### src/rtl/core_mem_arb_pkg.sv
// rtl/core_mem_arb_pkg.sv - shared types and defaults for the core memory arbiter
//
// Purpose: FSM state encoding, default NOP word and timeout sizing used by
//          core_mem_arbiter and core_mem_arb_watchdog.
// Ports:   none (package).

package core_mem_arb_pkg;

  typedef enum logic [1:0] {
    IDLE  = 2'd0,
    FETCH = 2'd1,
    DATA  = 2'd2,
    DRESP = 2'd3
  } arb_state_e;

  localparam logic [31:0] NOP_INSN_DEF        = 32'h0000_0013;
  localparam int          DEF_TIMEOUT_CYCLES  = 256;
  localparam int          TIMEOUT_W           = $clog2(DEF_TIMEOUT_CYCLES + 1);

endpackage

### src/rtl/core_mem_arb_watchdog.sv
// rtl/core_mem_arb_watchdog.sv - bus transaction timeout counter
//
// Purpose: counts bus cycles that pass without mem_ready and flags expiry
//          on the CYCLES-th such cycle.
// Ports:
//   clk     in  clock, rising edge
//   rst     in  synchronous active-high reset
//   start   in  clear the count (a new transaction is being launched)
//   tick    in  one bus cycle elapsed without completion
//   expired out combinational; high in the cycle that is the CYCLES-th tick

module core_mem_arb_watchdog
  import core_mem_arb_pkg::*;
#(
  parameter int CYCLES = DEF_TIMEOUT_CYCLES,
  parameter int W      = TIMEOUT_W
) (
  input  logic clk,
  input  logic rst,
  input  logic start,
  input  logic tick,
  output logic expired
);

  localparam logic [W-1:0] LAST = W'(CYCLES - 1);

  logic [W-1:0] count;

  // count holds the number of ticks already seen, so the current tick is
  // the CYCLES-th one when count has reached CYCLES-1.
  assign expired = tick && (count == LAST);

  always_ff @(posedge clk) begin
    if (rst) begin
      count <= '0;
    end else if (start) begin
      count <= '0;
    end else if (tick && !expired) begin
      count <= count + 1'b1;
    end
  end

endmodule

### src/rtl/core_mem_arbiter.sv
// rtl/core_mem_arbiter.sv - unified imem/dmem arbiter with one-entry fetch buffer
//
// Purpose: shares a single-port memory bus between the core's fetch and data
//          ports; the last fetched word is held in a one-entry buffer so the
//          core keeps decoding it while a data access is in flight.
// Ports:
//   clk, rst                         clock, synchronous active-high reset
//   imem_req/addr                    core fetch request and PC
//   imem_rdata/ready/err             buffered instruction (NOP_INSN on miss)
//   dmem_req/we/be/addr/wdata        core data request
//   dmem_rdata/ready/err             registered load data, one-cycle done pulse
//   mem_req/we/be/addr/wdata         registered bus request
//   mem_rdata/ready/err              bus response

module core_mem_arbiter
  import core_mem_arb_pkg::*;
#(
  parameter int          TIMEOUT_CYCLES = DEF_TIMEOUT_CYCLES,
  parameter logic [31:0] NOP_INSN       = NOP_INSN_DEF
) (
  input  logic        clk,
  input  logic        rst,
  input  logic        imem_req,
  input  logic [31:0] imem_addr,
  output logic [31:0] imem_rdata,
  output logic        imem_ready,
  output logic        imem_err,
  input  logic        dmem_req,
  input  logic        dmem_we,
  input  logic [3:0]  dmem_be,
  input  logic [31:0] dmem_addr,
  input  logic [31:0] dmem_wdata,
  output logic [31:0] dmem_rdata,
  output logic        dmem_ready,
  output logic        dmem_err,
  output logic        mem_req,
  output logic        mem_we,
  output logic [3:0]  mem_be,
  output logic [31:0] mem_addr,
  output logic [31:0] mem_wdata,
  input  logic [31:0] mem_rdata,
  input  logic        mem_ready,
  input  logic        mem_err
);

  localparam int TW = $clog2(TIMEOUT_CYCLES + 1);

  arb_state_e  state, state_n;

  logic        buf_valid;
  logic        buf_err;
  logic [31:0] buf_addr;
  logic [31:0] buf_data;

  logic        hit;
  logic        start_data;
  logic        start_fetch;
  logic        wd_tick;
  logic        wd_expired;
  logic        txn_done;
  logic [31:0] rsp_data;
  logic        rsp_err;

  assign hit        = buf_valid && imem_req && (buf_addr == imem_addr);
  assign imem_ready = hit;
  assign imem_err   = hit && buf_err;
  // A miss must not present the old word, or the core would re-execute it.
  assign imem_rdata = hit ? buf_data : NOP_INSN;
  assign dmem_ready = (state == DRESP);

  // mem_req is only high in FETCH/DATA, so these are only meaningful there.
  // A real completion beats an expiry landing in the same cycle.
  assign wd_tick  = mem_req && !mem_ready;
  assign txn_done = mem_ready || wd_expired;
  assign rsp_data = mem_ready ? mem_rdata : 32'h0;
  assign rsp_err  = mem_ready ? mem_err   : 1'b1;

  core_mem_arb_watchdog #(
    .CYCLES (TIMEOUT_CYCLES),
    .W      (TW)
  ) u_watchdog (
    .clk     (clk),
    .rst     (rst),
    .start   (start_data || start_fetch),
    .tick    (wd_tick),
    .expired (wd_expired)
  );

  always_ff @(posedge clk) begin
    if (rst) begin
      state <= IDLE;
    end else begin
      state <= state_n;
    end
  end

  always_comb begin
    state_n     = state;
    start_data  = 1'b0;
    start_fetch = 1'b0;
    case (state)
      IDLE: begin
        // Data is only accepted while the core's current instruction is held
        // in the buffer; otherwise the request is ignored until it is.
        if (dmem_req && hit) begin
          start_data = 1'b1;
          state_n    = DATA;
        end else if (imem_req && !hit) begin
          start_fetch = 1'b1;
          state_n     = FETCH;
        end
      end
      FETCH:   if (txn_done) state_n = IDLE;
      DATA:    if (txn_done) state_n = DRESP;
      DRESP:   state_n = IDLE;
      default: state_n = IDLE;
    endcase
  end

  always_ff @(posedge clk) begin
    if (rst) begin
      mem_req    <= 1'b0;
      mem_we     <= 1'b0;
      mem_be     <= 4'h0;
      mem_addr   <= 32'h0;
      mem_wdata  <= 32'h0;
      dmem_rdata <= 32'h0;
      dmem_err   <= 1'b0;
      buf_valid  <= 1'b0;
      buf_err    <= 1'b0;
      buf_addr   <= 32'h0;
      buf_data   <= 32'h0;
    end else begin
      if (start_data) begin
        mem_req   <= 1'b1;
        mem_we    <= dmem_we;
        mem_be    <= dmem_we ? dmem_be : 4'hF;
        mem_addr  <= dmem_addr;
        mem_wdata <= dmem_wdata;
      end else if (start_fetch) begin
        mem_req   <= 1'b1;
        mem_we    <= 1'b0;
        mem_be    <= 4'hF;
        mem_addr  <= imem_addr;
        mem_wdata <= 32'h0;
      end

      if (state == FETCH && txn_done) begin
        mem_req   <= 1'b0;
        buf_valid <= 1'b1;
        buf_addr  <= mem_addr;
        buf_data  <= rsp_data;
        buf_err   <= rsp_err;
      end

      if (state == DATA && txn_done) begin
        mem_req    <= 1'b0;
        dmem_rdata <= rsp_data;
        dmem_err   <= rsp_err;
      end

      // The buffer survives DRESP so the core can advance its PC, but a
      // store over the buffered word forces a refetch afterwards.
      if (state == DRESP && mem_we && (mem_addr[31:2] == buf_addr[31:2])) begin
        buf_valid <= 1'b0;
      end
    end
  end

endmodule

### config.mk
export PLATFORM = ihp-sg13g2
export DESIGN_NAME = core_mem_arbiter
export DESIGN_NICKNAME = d
export VERILOG_FILES = /design/src/rtl/core_mem_arb_pkg.sv /design/src/rtl/core_mem_arb_watchdog.sv /design/src/rtl/core_mem_arbiter.sv
export SDC_FILE = /design/constraint.sdc
export NUM_CORES = 1
export LEC_CHECK = 0
export ABC_AREA = 1
export BUFFER_PORTS_ARGS = -buffer_cell sg13g2_buf_2
export CAP_MARGIN = 20
export CORE_MARGIN = 22
export CORE_UTILIZATION = 45
export CTS_CLUSTER_DIAMETER = 120
export DETAILED_ROUTE_END_ITERATION = 8
export PLACE_DENSITY = 0.84
export REMOVE_ABC_BUFFERS = 1
export SLEW_MARGIN = 5
export SYNTH_ARGS = -nofsm -noshare
export SYNTH_HDL_FRONTEND = slang
export SYNTH_SLANG_ARGS = --single-unit
export TNS_END_PERCENT = 20
### constraint.sdc
create_clock -name clk -period 1.3 [get_ports clk]
set_input_delay 0.195 -clock clk [delete_from_list [all_inputs] [get_ports clk]]
set_output_delay 0.195 -clock clk [all_outputs]
set_load 0.005 [all_outputs]
==> flow_metrics.env, run 1 <==
export IMPL_die_area_sq_um=59400
export IMPL_antennaDiodeCount=0
export IMPL_nets=2134
export IMPL_violations="fanout limit, setup timing"
export IMPL_drc_errors=0
export IMPL_p_leak_nw=1000
export IMPL_cts_root_buf="buf_8"
export IMPL_wl_per_cell_microns=25.8
export IMPL_hold_worst_slack_ps=30.5
export IMPL_max_freq_mhz=554
export IMPL_overflow=0
export IMPL_gp_congestion=0.607
export IMPL_rsz0062_at_grt="true"
export IMPL_drt_initial_drc_count=763
export IMPL_synthFlopType="dfrbpq_1"
export IMPL_std_cell_rows=52
export IMPL_vias=10800
export IMPL_clk_pin_slew_worst_paths_ps=30
export IMPL_grt_pass1_vias=10600
export IMPL_via_per_inst=5.40
export IMPL_synthCells=1255
export IMPL_cp_start_kind="register"
export IMPL_finalSetupViolations=115
export IMPL_cap_violations=0
export IMPL_swShare=0.183
export IMPL_drv_fanout=1
export IMPL_power_switching_mw=2.70
export IMPL_start_util=0.459
export IMPL_power_density_nw_per_um2=557
export IMPL_seq_power_share=0.530
export IMPL_design_area_sq_um=26500
export IMPL_yosys_warnings=1
export IMPL_grt_max_degree=17
export IMPL_ys_seq_area_frac=0.491
export IMPL_die_height_microns=244
export IMPL_fillers=1830
export IMPL_clkLatencyLatePin_ps=370
export IMPL_synth_seq_cells=180
export IMPL_place_area_sq_um=23500
export IMPL_p_int_mw=12.1
export IMPL_finalHoldViolCount=0
export IMPL_portBuffers=276
export IMPL_tns_ps=-36860
export IMPL_final_core_util=0.677
export IMPL_wl_microns=51700
export IMPL_irDropWorstVdd_mv=18.1
export IMPL_die_width_microns=244
export IMPL_placedCellCount=1892
export IMPL_dp_hpwl_microns=40000
export IMPL_final_seq_area_sq_um=8860
export IMPL_n_tap_cell=0
export IMPL_syn_area_sq_um=18000
export IMPL_run_status="finished with violations"
export IMPL_finalCritPeriodShare=1.39
export IMPL_maxSlewViolCount=0
export IMPL_antenna_left=0
export IMPL_cts_tree="done"
export IMPL_cts_max_level=5
export IMPL_worstPathMaxFanout=3
export IMPL_timing_final_ws_setup_ps=-507
export IMPL_finalNonFillerCells=2005
export IMPL_cp_required_ps=1110
export IMPL_hp_class="primary input to register"
export IMPL_multi_input_area_sq_um=8040
export IMPL_p_total_mw=14.8
export IMPL_clkPwrFrac=0.376
export IMPL_cts_sinks=180
export IMPL_dp_worst_setup_slack_ps=-385
export IMPL_numCtsBuffers=49
export IMPL_cts_buffer_depth=3
export IMPL_antenna_found_initial=0
export IMPL_period_minus_slack_ps=1810
export IMPL_grtUsageTotal=0.111
export IMPL_io_pins=277
export IMPL_dr_pass1_iters=5
export IMPL_crit_path_end_kind="output port"
export IMPL_core_area_sq_um=39200
export IMPL_syn_avg_cell_area_sq_um=14.3
export IMPL_critPathArrivalTime_ps=1610
export IMPL_worst_pin_slew_ps=341
export IMPL_max_slew_margin=0.864
export IMPL_area_growth_pct=47.7
export IMPL_finClkSkew_ps=6.80
export IMPL_drive_above_1_share=0.274
export IMPL_grt_pass1_wl_microns=75100
export IMPL_synth_cell_type_count=31
export IMPL_crit_type="register to output port"
export IMPL_pwr_share_comb=0.094
==> kinds of logic after synthesis <==
| group | count (synthesis) | synth area share |
|---|---|---|
| compound gates | 161 | 0.0861 |
| xor+xnor | 38 | 0.0307 |
| buf+inv | 184 | 0.0811 |
| flops | 180 | 0.491 |
| other cells | 1 | 0.000404 |
| simple gates | 691 | 0.311 |
==> per-layer routing <==
metal / share of wire / routed length, microns / vias to the layer above / global-route usage
Metal4: 0.060 / 3110 / 6 / 0.00558
Metal2: 0.52 / 27000 / 4873 / 0.286
Metal1: - / - / 5477 / -
Metal5: 0.0012 / 60 / - / 0
Metal3: 0.42 / 21500 / 467 / 0.165
==> cells in the mapped netlist (2+ instances only) <==
master / instances / area [sq um]
nand3b_1: 3 / 38.1
xor2_1: 20 / 290
buf_8: 13 / 307
and2_1: 6 / 54.4
buf_2: 30 / 272
nand2_1: 359 / 2610
a21oi_1: 94 / 853
nor2_2: 6 / 65.3
nand2b_1: 38 / 345
xnor2_1: 18 / 261
nor2b_1: 38 / 345
dfrbpq_1: 180 / 8820
nor2_1: 58 / 421
inv_1: 97 / 528
buf_4: 4 / 58.1
a21o_1: 16 / 203
nor4_1: 5 / 54.4
nor2b_2: 2 / 25.4
nor3_1: 20 / 181
nand2_2: 2 / 21.8
o21ai_1: 40 / 363
a22oi_1: 9 / 97.6
nand4_1: 6 / 65.3
inv_2: 6 / 43.5
nand3_1: 146 / 1320
buf_1: 34 / 247
==> sequential cells by signal, summed over array words and instances (netlist names), 2 cells and up <==
name / flops
buf_addr: 32
buf_data: 32
dmem_rdata: 32
mem_addr: 32
mem_be: 4
mem_wdata: 32
state: 2
u_watchdog.count: 9
==> area by class of cell <==
type	count	share of cell area
tie cells	180	0.0493
clock buffers	49	0.0567
multi-input cells	890	0.303
clock inverters	12	0.00246
flip-flops and latches	180	0.334
inverters	103	0.0219
repair buffers	591	0.232
==> what timing repair did <==
action | 4_1_cts | 5_1_grt
hold buffers | 32 | 1
pin swaps | 17 | 20
setup endpoints to repair | 143 | 204
resized for setup | 56 | 114
endpoints found under the hold margin | 32 | 1
setup buffers | 15 | 7
==> cells in the final DEF (no fill, tap or decap), drive strengths merged <==
| cell | n |
|---|---|
| a21o | 16 |
| a21oi | 95 |
| a221oi | 1 |
| a22oi | 9 |
| and2 | 6 |
| and3 | 1 |
| buf | 607 |
| dfrbpq | 180 |
| dlygate4sd3 | 33 |
| inv | 115 |
| nand2 | 361 |
| nand2b | 38 |
| nand3 | 146 |
| nand3b | 3 |
| nand4 | 6 |
| nor2 | 64 |
| nor2b | 40 |
| nor3 | 21 |
| nor4 | 5 |
| o21ai | 40 |
| tiehi | 180 |
| xnor2 | 18 |
| xor2 | 20 |
==> power by group through the flow <==
stage	Sequential (mW)	Combinational, mW	Clock, mW
2_1_floorplan	7.86	0.522	0
3_3_place_gp	7.88	1.15	0
3_5_place_dp	7.88	1.18	0
4_1_cts	7.82	1.27	5.60
5_1_grt	7.84	1.50	5.86
6_report	7.83	1.38	5.55
==> worst max-delay path, cell delays in order, from the launching register on <==
cell and delay [ps]:
dfrbpq_2 190, inv_1 50, nand2_1 70, nand2_2 80, nor2_2 80, nand2_1 90
nor2_2 80, buf_1 80, nand3_1 110, nor2_2 140, buf_2 140, buf_8 80
buf_8 60
==> path summary, 6_finish.rpt <==
| path | startpoint | to | slack, ps | depth (start not counted) |
|---|---|---|---|---|
| max reg2reg | buf_addr[8] | mem_addr[17] | -380 | 16 |
| max | buf_addr[8] | imem_ready | -510 | 12 |
| min | dmem_wdata[3] | mem_wdata[3] | 30 | 3 |
| min reg2reg | mem_wdata[2] | mem_wdata[2] | 290 | 2 |
Power figures use the tool's default switching activity.
==> inputs of run 2 (changes only) <==
Settings changed: CORE_UTILIZATION 45 to 47, PLACE_DENSITY 0.84 to 0.86.
==> run 2 against run 1 <==
The flow still finishes with violations (fanout limit, setup timing); clock power about the same; final cell count grew 0.15%; first-iteration DRC count grew 18%; largest power group unchanged.
==> flow_metrics.env, run 2 (synthesis gave the netlist of run 1 again) <==
export IMPL_run_status="finished with violations"
export IMPL_violations="fanout limit, setup timing"
export IMPL_std_cell_rows=51
export IMPL_drv_fanout=1
export IMPL_cts_sinks=180
export IMPL_antennaDiodeCount=0
export IMPL_gp_congestion=0.605
export IMPL_core_area_sq_um=37700
export IMPL_finalCritPeriodShare=1.42
export IMPL_die_height_microns=239
export IMPL_grt_pass1_vias=10700
export IMPL_period_minus_slack_ps=1840
export IMPL_drt_initial_drc_count=897
export IMPL_n_tap_cell=0
export IMPL_hp_class="primary input to register"
export IMPL_worst_pin_slew_ps=310
export IMPL_via_per_inst=5.60
export IMPL_finalSetupViolations=157
export IMPL_area_growth_pct=49.3
export IMPL_cp_start_kind="register"
export IMPL_die_area_sq_um=57300
export IMPL_nets=2137
export IMPL_p_leak_nw=911
export IMPL_route_metal3_wl_microns=21400
export IMPL_finClkSkew_ps=6.69
export IMPL_critical_path_top_delay_family="simple AND/OR/NAND/NOR gates"
export IMPL_rsz0062_at_grt="true"
export IMPL_crit_path_end_kind="output port"
export IMPL_power_density_nw_per_um2=552
export IMPL_cts_root_buf="buf_8"
export IMPL_grt_pass1_wl_microns=77000
export IMPL_irDropWorstVdd_mv=17.8
export IMPL_drc_errors=0
export IMPL_cts_tree="done"
export IMPL_timing_final_ws_setup_ps=-543
export IMPL_cap_violations=0
export IMPL_vias=11200
export IMPL_finalHoldViolCount=0
export IMPL_die_width_microns=239
export IMPL_clkLatencyLatePin_ps=370
export IMPL_numCtsBuffers=49
export IMPL_path_buf_inv=4
export IMPL_clk_pin_slew_worst_paths_ps=30
export IMPL_cp_cell_sequence="inv_1 > nand2_1 > nand2_1 > nor2_1 > nand2_1 > nor2_2 > nand2_2 > nor2b_2 > nand2_2 > buf_8 > buf_1 > nor2b_1 > buf_2"
export IMPL_finalNonFillerCells=2008
export IMPL_hold_worst_slack_ps=34.6
export IMPL_portBuffers=276
export IMPL_antenna_found_initial=0
export IMPL_wl_metal4_microns=4960
export IMPL_grtUsageTotal=0.117
export IMPL_dp_hpwl_microns=40200
export IMPL_wirelength_metal2_microns=28100
export IMPL_dr_pass1_iters=5
export IMPL_placedCellCount=1893
export IMPL_antenna_left=0
export IMPL_maxSlewViolCount=0
export IMPL_start_util=0.477
export IMPL_io_pins=277
export IMPL_wl_per_cell_microns=27.1
export IMPL_critPathArrivalTime_ps=1650
export IMPL_max_freq_mhz=543
export IMPL_cts_buffer_depth=3
export IMPL_overflow=0
export IMPL_worstPathMaxFanout=8
export IMPL_cp_slowest_cell="dfrbpq_1"
export IMPL_cpMostUsedCell="nand2_1"
export IMPL_cts_max_level=5
export IMPL_drive_above_1_share=0.271
export IMPL_final_common_cell="nand2_1"
export IMPL_critPathMaxStageDelay_ps=200
export IMPL_wl_microns=54400
export IMPL_grt_max_degree=17
export IMPL_max_slew_margin=0.876
export IMPL_crit_type="register to output port"
export IMPL_cp_required_ps=1110
export IMPL_layout_common_cells="329 x nand2_1, 302 x buf_2, 185 x buf_1"
## run 2: tightest hold or removal path, stage by stage
cell     delay [ps]
buf_2            60
nand3_1          40
a21oi_1          60
## run 2: path summary, 6_finish.rpt
kind	from	end	slack, ps	depth (start not counted)
hold / removal	mem_rdata[31]	dmem_rdata[31]	30	3
hold reg to reg	mem_wdata[15]	mem_wdata[15]	290	2
setup / recovery	buf_addr[8]	imem_rdata[23]	-540	13
setup reg to reg	buf_addr[8]	mem_wdata[13]	-410	17
## run 2: stage by stage
stage / util / setup slack [ps] / total power, mW / setup TNS [ps] / area (sq um)
after CTS: 0.689 / -517 / 14.7 / -52490 / 25900
after floorplan: - / -1570 / 8.38 / -155880 / 18400
after global routing: 0.712 / -673 / 15.2 / -64040 / 26800
after detailed placement: 0.620 / -348 / 9.06 / -33610 / 23300
after global placement: 0.620 / -294 / 9.03 / -26760 / 23300
final: 0.712 / -543 / 14.8 / -46120 / 26800
## run 2: cell type report
| type | instances | area [sq um] |
|---|---|---|
| clock inverters | 12 | 65.3 |
| multi-input cells | 890 | 8000 |
| flip-flops and latches | 180 | 8850 |
| fillers | 1631 | 10900 |
| clock buffers | 49 | 1500 |
| repair buffers | 594 | 6500 |
| tie cells | 180 | 1310 |
| inverters | 103 | 590 |
## run 2: power by group
group	total, mW	switching, mW	internal [mW]
Combinational	1.43	0.753	0.677
Clock	5.54	1.86	3.68
Sequential	7.83	0.103	7.72
## run 2: per-layer routing
| metal | global-route usage | up-vias | share of wire |
|---|---|---|---|
| Metal2 | 0.304 | 5110 | 0.52 |
| Metal5 | 0 | - | 0.00028 |
| Metal4 | 0.0128 | 2 | 0.091 |
| Metal3 | 0.167 | 652 | 0.39 |
| Metal1 | - | 5478 | - |
## run 2: timing repair
action,4_1_cts,5_1_grt
setup buffers,11,15
resized for setup,71,123
endpoints found under the hold margin,34,0
pin swaps,7,41
cloned,0,0
endpoints found under the setup margin,170,207
hold buffers,34,0
==> inputs of run 3 (changes only) <==
Settings changed: MAX_ROUTING_LAYER set to Metal4.
==> run 3 against run 2 <==
The run still ends with fanout limit, setup timing unresolved; wire length down 1.4%; final cell count did not move; critical path depth increased by 1; register-to-register slack about the same.
==> flow_metrics.env, run 3 (synthesis gave the netlist of run 1 again) <==
export IMPL_wirelength_metal2_microns=27600
export IMPL_wl_metal4_microns=4930
export IMPL_crit_path_end_kind="output port"
export IMPL_die_height_microns=239
export IMPL_vias=11200
export IMPL_clkPwrFrac=0.374
export IMPL_p_int_mw=12.1
export IMPL_io_pins=277
export IMPL_violations="fanout limit, setup timing"
export IMPL_overflow=0
export IMPL_run_status="finished with violations"
export IMPL_drv_fanout=1
export IMPL_cts_max_level=5
export IMPL_finalSetupViolations=158
export IMPL_grt_pass1_vias=10700
export IMPL_max_freq_mhz=535
export IMPL_hold_worst_slack_ps=36.6
export IMPL_worstPathMaxFanout=7
export IMPL_rsz0062_at_grt="true"
export IMPL_cp_required_ps=1110
export IMPL_gp_congestion=0.761
export IMPL_max_slew_margin=0.886
export IMPL_via_per_inst=5.58
export IMPL_cts_sinks=180
export IMPL_area_growth_pct=49.0
export IMPL_drc_errors=0
export IMPL_core_area_sq_um=37700
export IMPL_maxSlewViolCount=0
export IMPL_portBuffers=276
export IMPL_p_leak_nw=914
export IMPL_die_area_sq_um=57300
export IMPL_timing_final_ws_setup_ps=-569
export IMPL_period_minus_slack_ps=1870
export IMPL_wl_microns=53700
export IMPL_critPathArrivalTime_ps=1670
export IMPL_wl_per_cell_microns=26.7
export IMPL_p_total_mw=14.8
export IMPL_die_width_microns=239
export IMPL_worstRegToRegCells=18
export IMPL_numCtsBuffers=49
export IMPL_swShare=0.182
export IMPL_antennaDiodeCount=0
export IMPL_grtUsageTotal=0.162
export IMPL_clkLatencyLatePin_ps=370
export IMPL_worst_pin_slew_ps=285
export IMPL_cts_tree="done"
export IMPL_start_util=0.477
export IMPL_cap_violations=0
export IMPL_grt_pass1_wl_microns=77300
export IMPL_drive_above_1_share=0.268
export IMPL_irDropWorstVdd_mv=18.2
export IMPL_crit_type="register to output port"
export IMPL_antenna_left=0
export IMPL_finalHoldViolCount=0
export IMPL_nets=2137
export IMPL_layout_common_cells="330 x nand2_1, 302 x buf_2, 185 x buf_1"
export IMPL_final_common_cell="nand2_1"
export IMPL_finClkSkew_ps=7.31
export IMPL_std_cell_rows=51
export IMPL_power_switching_mw=2.69
export IMPL_dr_pass1_iters=5
export IMPL_cp_start_kind="register"
export IMPL_grt_max_degree=17
export IMPL_whs_path_depth=3
export IMPL_cts_root_buf="buf_8"
export IMPL_finalCritPeriodShare=1.44
export IMPL_antenna_found_initial=0
export IMPL_pwr_share_comb=0.097
export IMPL_dp_hpwl_microns=40200
export IMPL_drt_initial_drc_count=875
export IMPL_power_density_nw_per_um2=552
export IMPL_final_core_util=0.710
export IMPL_cts_buffer_depth=3
export IMPL_seq_power_share=0.529
export IMPL_clk_pin_slew_worst_paths_ps=30
export IMPL_reg2reg_slack_ps=-410
export IMPL_route_metal3_wl_microns=21200
export IMPL_hp_class="primary input to register"
export IMPL_n_tap_cell=0
[run 3: final timing paths]
path                      start        endpoint
setup / recovery    buf_addr[7]      imem_ready
hold / removal    mem_rdata[31]  dmem_rdata[31]
setup reg to reg    buf_addr[7]   mem_wdata[13]
hold reg to reg   mem_wdata[15]   mem_wdata[15]
[run 3: repair_timing]
| item | CTS | global route |
|---|---|---|
| endpoints found under the setup margin | 170 | 207 |
| gates resized for setup | 71 | 117 |
| endpoints found under the hold margin | 34 | 0 |
| pin swaps | 7 | 41 |
| hold buffers | 34 | 0 |
| setup buffers | 11 | 15 |
[run 3: layer usage]
layer,global-route usage,up-vias,share of wire
Metal1,-,5485,-
Metal2,0.305,5092,0.51
Metal4,0.0128,0,0.092
Metal3,0.167,628,0.39
Metal5,-,-,0
[run 3: area by class of cell]
| type | count | area (sq um) |
|---|---|---|
| Clock buffer | 49 | 1500 |
| Inverter | 103 | 590 |
| Tie cell | 180 | 1310 |
| Sequential cell | 180 | 8840 |
| Clock inverter | 12 | 65.3 |
| Fill cell | 1640 | 10900 |
| Timing Repair Buffer | 594 | 6460 |
| Multi-Input combinational cell | 890 | 7990 |
[run 3: through the flow]
stage	worst slack, ps	TNS, ps	std cells	cell area [sq um]
finish	-569	-48050	2008	26800
global route	-673	-64030	2008	26800
CTS	-517	-52490	1999	25900
detailed placement	-348	-33610	1893	23300
global placement	-294	-26760	1892	23300
floorplan	-1570	-155880	1353	18400
[run 3: critical path: stages, from the launching register on]
cell      delay [ps]
dfrbpq_2         200
inv_4             40
nor2_2            60
inv_2             40
nand2_2           80
nor2_2           100
nand2_2           70
nor2_2            80
buf_1             80
nand3_1          100
nor2_2           120
buf_2            110
buf_8             80
buf_16            70
buf_8             60
[run 3: power by group through the flow]
stage               clock network, mW  registers [mW]  logic [mW]
finish                           5.53            7.82        1.43
global route                     5.82            7.83        1.54
CTS                              5.56            7.81        1.29
detailed placement                  0            7.88        1.19
global placement                    0            7.87        1.16
floorplan                           0            7.86       0.522
